`config.mk`:
```
export PLATFORM = asap7
export DESIGN_NAME = load_store_unit
export DESIGN_NICKNAME = d
export VERILOG_FILES = /design/src/rtl/load_store_unit.sv
export SDC_FILE = /design/constraint.sdc
export NUM_CORES = 1
export LEC_CHECK = 0
export BUFFER_PORTS_ARGS = -buffer_cell BUFx2_ASAP7_75t_R
export CAP_MARGIN = 40
export CELL_PAD_IN_SITES_DETAIL_PLACEMENT = 0
export CELL_PAD_IN_SITES_GLOBAL_PLACEMENT = 2
export CORE_MARGIN = 1
export CORE_UTILIZATION = 28
export CORNER = WC
export DETAILED_ROUTE_END_ITERATION = 10
export GPL_TIMING_DRIVEN = 0
export HOLD_SLACK_MARGIN = 8.0
export PLACE_DENSITY = 0.79
export SYNTH_ARGS = -nofsm -noshare
export SYNTH_HDL_FRONTEND = slang
export SYNTH_SLANG_ARGS = --single-unit
export TNS_END_PERCENT = 30
```
`constraint.sdc`:
```
# times in ps, capacitances in fF
create_clock -name clk -period 317 [get_ports clk]
set_input_delay 15.85 -clock clk [delete_from_list [all_inputs] [get_ports clk]]
set_output_delay 15.85 -clock clk [all_outputs]
set_load 1 [all_outputs]
```
`src/rtl/load_store_unit.sv`:
```
// load_store_unit: single-request load/store initiator for the 8-bit data RAM (optional LSU_BOUNDS_CHECK_EN adds fault)
module load_store_unit #(
  parameter int DATA_W = 8,
  parameter int ADDR_W = 8,
  parameter int REG_IDX_W = 3
`ifdef LSU_BOUNDS_CHECK_EN
  , parameter int MEM_DEPTH = 16
`endif
) (
  input  logic                 clk,
  input  logic                 rst,
  input  logic                 req_valid,
  output logic                 req_ready,
  input  logic                 req_is_store,
  input  logic [ADDR_W-1:0]    req_base,
  input  logic [ADDR_W-1:0]    req_offset,
  input  logic [DATA_W-1:0]    req_wdata,
  input  logic [REG_IDX_W-1:0] req_rd,
  output logic                 mem_read,
  output logic                 mem_write,
  output logic [ADDR_W-1:0]    mem_addr,
  output logic [DATA_W-1:0]    mem_wdata,
  input  logic [DATA_W-1:0]    mem_rdata,
  output logic                 wb_valid,
  output logic [REG_IDX_W-1:0] wb_rd,
  output logic [DATA_W-1:0]    wb_data,
  output logic                 st_done,
  output logic                 busy
`ifdef LSU_BOUNDS_CHECK_EN
  , output logic               fault
`endif
);
  typedef enum logic [1:0] {IDLE, ACCESS, WB} state_t;
  state_t state;
  logic [REG_IDX_W-1:0] rd_q;
  logic [ADDR_W-1:0] ea;
  logic oob;
  assign ea = req_base + req_offset;
`ifdef LSU_BOUNDS_CHECK_EN
  assign oob = {1'b0, ea} >= (ADDR_W+1)'(MEM_DEPTH);
`else
  assign oob = 1'b0;
`endif
  assign req_ready = state == IDLE;
  assign busy = state != IDLE;
  // Request capture, one-cycle RAM access, then load write-back; mem_read doubles as "valid load in flight"
  always_ff @(posedge clk) begin
    if (rst) begin
      state <= IDLE;
      rd_q <= '0;
      mem_read <= 1'b0;
      mem_write <= 1'b0;
      mem_addr <= '0;
      mem_wdata <= '0;
      wb_valid <= 1'b0;
      wb_rd <= '0;
      wb_data <= '0;
      st_done <= 1'b0;
`ifdef LSU_BOUNDS_CHECK_EN
      fault <= 1'b0;
`endif
    end else begin
      mem_read <= 1'b0;
      mem_write <= 1'b0;
      st_done <= 1'b0;
      wb_valid <= 1'b0;
`ifdef LSU_BOUNDS_CHECK_EN
      fault <= 1'b0;
`endif
      if (state == IDLE && req_valid) begin
        state <= ACCESS;
        mem_addr <= ea;
        rd_q <= req_rd;
        if (req_is_store) mem_wdata <= req_wdata;
        mem_write <= req_is_store && !oob;
        st_done <= req_is_store && !oob;
        mem_read <= !req_is_store && !oob;
`ifdef LSU_BOUNDS_CHECK_EN
        fault <= oob;
`endif
      end else if (state == ACCESS) begin
        state <= mem_read ? WB : IDLE;
        if (mem_read) begin
          wb_data <= mem_rdata;
          wb_rd <= rd_q;
          wb_valid <= 1'b1;
        end
      end else if (state == WB) begin
        state <= IDLE;
      end
    end
  end
endmodule

```
==> qor.yml, run 1 <==
outcome:
  status: "finished, violations left"
  violations: "negative setup slack"
pwr:
  clock_power_share_pct: 26.7
  share_comb_of_total_power_pct: 27.0
  power.density_nw_per_um2: 6340
  swShare_pct: 26.4
  power_switching_uw: 63.8
  ir_worst_vdd_mv: 1.47
  pwr-share-seq_pct: 46.3
  leakagePower_uw: 0.498
  p_int_uw: 177
logic_synthesis:
  synth_comb_area_leader: "compound AO/OA/AOI/OAI gates"
  synth_top_area_share_pct: 37.4
  yosys.area_share.adder_pct: 2.19
  yosys_register_bits: 35
  synth.distinct_cells: 30
  syn_nets: 268
  synth_xor_area_share_pct: 5.28
  synthCells: 228
  syn_area_um2: 27.3
  synth_top_cell_by_area: "DFFHQNx1"
  synth_area_leaders: "DFFHQNx1 (37%), OA211x2 (12%), BUFx2 (9.6%), INVx1 (6.6%), NAND2x1 (4.8%)"
  synth-compound-area-share_pct: 20.5
  synthSimpleGateAreaFrac_pct: 17.8
  seq_area_frac_synth_pct: 37.4
  yosysWarningCount: 1
  syn_avg_cell_area_um2: 0.120
timing:
  rsz0062_at_grt: "true"
  period_needed_ps: 321
  worst_slack_ps: -4.13
  hold_viol: 0
  setup_viol: 7
  period_share_pct: 101
  slew-limit-headroom_pct: 76.7
  worst_pin_slew_ps: 74.6
  max_clock_freq_ghz: 3.11
  tns_ps: -19.8
  skew_ps: 8.27
  slew_violations: 0
floorplanning:
  io_pins: 72
  die_area_um2: 141
  core-area_um2: 95.5
  start_util_pct: 28.6
  fp.dieW_um: 11.9
  rows: 36
  die_y_um: 11.9
worst_setup_path:
  path_cells: "INVx1 > OR3x1 > BUFx3 > NAND2x1 > OA211x2"
  cp-end-kind: "register"
  cp_top_family: "flip-flops"
  required_ps: 376
  critPathMaxStageDelay_ps: 101
  path_class: "register to register"
  cp_num_buf_inv: 2
  crit_fanout: 5
  critPathArrivalTime_ps: 381
  cp_slowest_cell: "DFFHQNx1"
  start_kind: "register"
clock_tree:
  cts_tree: "built"
  clk_latency_ps: 80
  clock-sinks: 35
  numCtsBuffers: 5
  clkSlewWorstSetupHoldPaths_ps: 56
  htreeDepth: 2
  clk_root_buffer_cell: "BUFx2"
  clk_path_buf_depth: 2
routing:
  firstDrtPassIters: 2
  vias: 2159
  antenna_left: 0
  drc_errors: 0
  vias_per_cell: 5.33
  wl_m3_um: 259
  wl_m2_um: 242
  wl_um: 596
  wire_per_inst_um: 1.47
  wl_m4_um: 60
  drt-initial-drc-count: 48
grt:
  grt-ovfl-total: 0
  grt_pass1_wl_um: 930
  grt_start_max_net_pins: 12
  grt_pass1_vias: 2144
  grt_usage_pct: 5.19
placement:
  dp.cells: 370
  dpl-instance-area_um2: 34.8
  numPortBuffers: 70
  gp_congestion: 0.504
  dp_hpwl_um: 441
run:
  cap_violations: 0
cells_and_area:
  num_antenna_cells: 0
  fin_util_pct: 39.9
  finalNetCount: 372
  drive_above_1_share_pct: 62.8
  finalNonFillerCells: 405
  design_area_um2: 38.1
  area_growth_pct: 39.4
min_path:
  hold_path_class: "input port to register"
## state kept, by name, indices dropped and copies added, names as in the netlist
register   flops
mem_addr       8
mem_wdata      8
wb_valid       1
wb_data        8
st_done        1
state          2
wb_rd          3
rd_q           3
mem_read       1
## metal layers
| metal | part of all wire, % | vias up | track usage, % |
|---|---|---|---|
| M6 | 0 | 0 | 0 |
| M3 | 43 | 106 | 9.40 |
| M7 | 0 | - | 0 |
| M4 | 10 | 38 | 2.76 |
| M1 | - | 920 | - |
| M2 | 41 | 1093 | 11.6 |
| M5 | 5.7 | 2 | 1.90 |
## power groups by stage
stage / clock, uW / combinational (uW) / sequential (uW)
finish: 64.4 / 65.2 / 112
detailed placement: 0 / 58.1 / 116
floorplan: 0 / 40.7 / 116
global route: 69.1 / 68.8 / 112
global placement: 0 / 57.9 / 116
CTS: 65.2 / 64.4 / 112
## final cells by class
cell class / instances / area, um^2
clock inverter: 1 / 0.0729
inverter: 41 / 1.79
multi-input combinational: 114 / 12.8
timing repair buffer: 108 / 7.90
tap: 72 / 2.10
clock buffer: 7 / 0.685
sequential: 35 / 10.2
fill: 498 / 57.4
buffer: 27 / 2.49
## cells in the final DEF, fill, tap and decap left out, types with 2 or more instances in the layout
| cell | count |
|---|---|
| AND2x2 | 5 |
| AND3x1 | 5 |
| AO21x1 | 10 |
| BUFx2 | 126 |
| BUFx3 | 10 |
| BUFx6f | 3 |
| DFFHQNx1 | 35 |
| INVx1 | 41 |
| MAJx2 | 3 |
| NAND2x1 | 10 |
| NAND2x2 | 5 |
| NOR2x1 | 3 |
| OA211x2 | 27 |
| OA21x2 | 5 |
| OAI21x1 | 2 |
| OR2x2 | 7 |
| OR3x1 | 9 |
| XNOR2x2 | 5 |
| XOR2x2 | 4 |
## metrics by stage
step | power [uW] | hold slack, ps | setup slack (ps)
floorplan | 157 | 47.2 | -9.80
global placement | 174 | 57.6 | -28.6
detailed placement | 174 | 58.5 | -30.1
CTS | 242 | 11.2 | -13.2
global route | 250 | 11.0 | -13.1
finish | 242 | 9.49 | -4.13
## synthesized netlist by cell type
master	count
AO21x1	10
OR4x1	1
XNOR2x2	5
BUFx2	36
OAI21x1	2
OR2x4	1
OA211x2	27
XOR2x2	4
OR2x6	1
NAND3x1	1
AOI21x1	1
BUFx3	2
OR2x2	7
AO211x2	1
DFFHQNx1	35
NAND2x1	15
AND2x2	5
AO221x1	1
AND5x1	1
AND3x1	6
OR3x1	9
INVx1	41
NOR2x1	3
AOI211x1	1
AND4x1	1
FAx1	1
NOR3x1	1
OA21x2	5
MAJx2	3
AO222x2	1
## cell families after synthesis
| family | count (synthesis) |
|---|---|
| and+or+nand+nor | 52 |
| AOI/OAI and AO/OA | 49 |
| xor gates and xnor gates | 9 |
| adders and majority gates | 4 |
| buffers and inverters | 79 |
| DFF | 35 |
## worst min-delay path, stage by stage
cell and delay, ps:
BUFx2 19, BUFx2 33, BUFx2 36, AOI211x1 15
## final timing paths
check,depth (start not counted),slack [ps],to,startpoint
setup reg to reg,5,-4,wb_rd[2],state[1]
hold reg to reg,2,101,wb_valid,mem_read
setup / recovery,5,-4,wb_rd[2],state[1]
hold / removal,4,9,mem_addr[4],rst
## timing repair
action,CTS,global route
endpoints found under the setup margin,29,23
hold buffers,25,8
setup buffers,4,0
pin swaps,2,16
hold endpoints to repair,24,8
gates cloned,0,1
gates resized for setup,8,14
(Power assumes the default switching activity.)
==> inputs of run 2 (changes only) <==
SKIP_LAST_GASP = 1   (was unset)
==> qor.yml, run 2 (same netlist as run 1, synthesis figures left out) <==
outcome:
  status: "finished, violations left"
  violations: "negative setup slack"
routing:
  antenna_left: 0  # unchanged
  wl_um: 594  # -0.34%
  drt-initial-drc-count: 42  # -13%
  firstDrtPassIters: 3  # +1
  wire_per_inst_um: 1.47  # -0.34%
  drc_errors: 0  # unchanged
  vias_per_cell: 5.29  # -0.79%
  vias: 2142  # -0.79%
pwr:
  swShare_pct: 26.4  # about the same
  ir_worst_vdd_mv: 1.47  # about the same
  power_switching_uw: 63.5  # -0.49%
  clock_power_share_pct: 26.8  # about the same
  p_int_uw: 176  # -0.62%
  leakagePower_uw: 0.488  # -2.0%
  power.density_nw_per_um2: 6350  # about the same
  pwr-share-seq_pct: 46.6  # +0.3 points
  share_comb_of_total_power_pct: 26.6  # -0.4 points
grt:
  grt_pass1_wl_um: 927  # -0.32%
  grt-ovfl-total: 0  # unchanged
  grt_start_max_net_pins: 12  # unchanged
  grt_pass1_vias: 2146  # +0.093%
  grt_usage_pct: 5.17  # -0.020 points
worst_setup_path:
  cp-end-kind: "register"
  required_ps: 374  # -2 ps
  cp_slowest_cell: "DFFHQNx1"
  path_class: "register to register"
  rrSetupSlack_ps: -4  # about the same
  reg2regPathDepth: 5  # unchanged
  crit_start: "state[0]"
  critPathArrivalTime_ps: 378  # -3 ps
  critPathMostFrequentCell: "BUFx6f"
  path_cells: "AND3x2 > BUFx6f > BUFx6f > OA21x2 > AND3x1"
  crit_fanout: 10  # +5
  start_kind: "register"
  rr_endpoint: "mem_addr[5]"
  rr_startpoint: "state[0]"
  critPathMaxStageDelay_ps: 102  # about the same
cells_and_area:
  top_regs: "mem_addr (8), mem_wdata (8), wb_data (8)"
  final_cell_mix: "BUFx2 (133), INVx1 (41), DFFHQNx1 (35)"
  final_common_cell: "BUFx2"
  multiInputGateArea_um2: 12.8  # unchanged
  finalNonFillerCells: 405  # unchanged
  area_growth_pct: 38.5
  drive_above_1_share_pct: 62.8  # unchanged
  regArea_um2: 10.2  # unchanged
  num_antenna_cells: 0  # unchanged
  finalNetCount: 372  # unchanged
  fillCellCount: 504  # +1.2%
clock_tree:
  numCtsBuffers: 5  # unchanged
  clk_path_buf_depth: 2  # unchanged
  clock-sinks: 35  # unchanged
  clk_latency_ps: 80  # about the same
  clkSlewWorstSetupHoldPaths_ps: 55  # about the same
  htreeDepth: 2  # unchanged
  clk_root_buffer_cell: "BUFx2"
  cts_tree: "built"
timing:
  worst_slack_ps: -3.72  # +0.403 ps
  rsz0062_at_grt: "true"
  hold_viol: 0  # unchanged
  slew-limit-headroom_pct: 76.7  # unchanged
  worst_pin_slew_ps: 74.6  # unchanged
  max_clock_freq_ghz: 3.12  # +0.13%
  skew_ps: 7.98  # -0.290 ps
  period_share_pct: 101  # -0.13 points
  period_needed_ps: 321  # -0.403 ps
  whs_ps: 9.88  # +0.391 ps
  slew_violations: 0  # unchanged
  setup_viol: 10  # +3
min_path:
  worstHoldStart: "rst"
  min_path_cells: 4  # unchanged
  holdPathEnd: "mem_addr[4]"
  hold_path_class: "input port to register"
placement:
  dp_hpwl_um: 441  # unchanged
  numPortBuffers: 70  # unchanged
  dp.cells: 370  # unchanged
  pre_cts_ws_ps: -30.1  # unchanged
  gp_congestion: 0.504  # unchanged
floorplanning:
  fp.dieW_um: 11.9  # unchanged
  die_y_um: 11.9  # unchanged
  core-area_um2: 95.5  # unchanged
  rows: 36  # unchanged
  start_util_pct: 28.6  # unchanged
  die_area_um2: 141  # unchanged
  io_pins: 72  # unchanged
run:
  cap_violations: 0  # unchanged
==> run 2: changes by cell type in the layout (fill, tap and decap cells not counted) <==
cell | before | now
BUFx2 | 126 | 133
BUFx12f | 1 | 0
BUFx4f | 1 | 2
BUFx3 | 10 | 3
==> run 2: power by group through the flow <==
stage	Combinational (uW)	Clock [uW]	Sequential, uW
finish	63.9	64.3	112
global route	67.6	69.1	112
CTS	63.6	65.2	112
detailed placement	58.1	0	116
global placement	57.9	0	116
floorplan	40.7	0	116
==> run 2: what timing repair did <==
| item | CTS | global route |
|---|---|---|
| pin swaps | 1 | 16 |
| setup endpoints to repair | 29 | 28 |
| hold buffers | 25 | 8 |
| cloned | 0 | 1 |
| setup buffers | 4 | 0 |
| resized for setup | 4 | 9 |
| hold endpoints to repair | 24 | 8 |
==> run 2: worst max-delay path by stage <==
stage / endpoint / depth (start not counted)
2_1_floorplan: wb_data[7] / 6
3_3_place_gp: wb_data[4] / 6
3_5_place_dp: wb_rd[1] / 6
4_1_cts: wb_rd[0] / 6
5_1_grt: wb_rd[2] / 5
6_report: mem_addr[5] / 5
==> run 2: area by class of cell <==
class / count / area share (%)
Buffer: 27 / 5.93
Clock buffer: 7 / 1.81
Clock inverter: 1 / 0.193
Inverter: 41 / 4.74
Multi-Input combinational cell: 114 / 33.9
Sequential cell: 35 / 27.0
Tap cell: 72 / 5.55
Timing Repair Buffer: 108 / 20.9
==> run 2: metrics by stage <==
stage	TNS (ps)	area (um^2)	total power [uW]	utilization, %
floorplan	-95.7	27.6	157	-
global placement	-607	34.8	174	36.4
detailed placement	-651	34.8	174	36.4
CTS	-192	37.8	241	39.6
global route	-186	37.8	249	39.6
finish	-26.1	37.8	240	39.6
==> run 2: critical path, delay by kind of cell (launching register included) <==
| family | cells | cell delay [ps] |
|---|---|---|
| DFF | 1 | 102 |
| and+or+nand+nor | 2 | 90 |
| buffers and inverters | 2 | 71 |
| AOI/OAI and AO/OA | 1 | 33 |
==> run 2: metal layers <==
layer / part of all wire [%] / GRT usage [%] / vias to the layer above / routed length, um
M6: 0 / 0 / 0 / 0
M5: 5.7 / 1.90 / 2 / 34
M2: 41 / 11.5 / 1074 / 242
M4: 10 / 2.76 / 37 / 61
M7: 0 / 0 / - / 0
M1: - / - / 920 / -
M3: 43 / 9.40 / 109 / 257
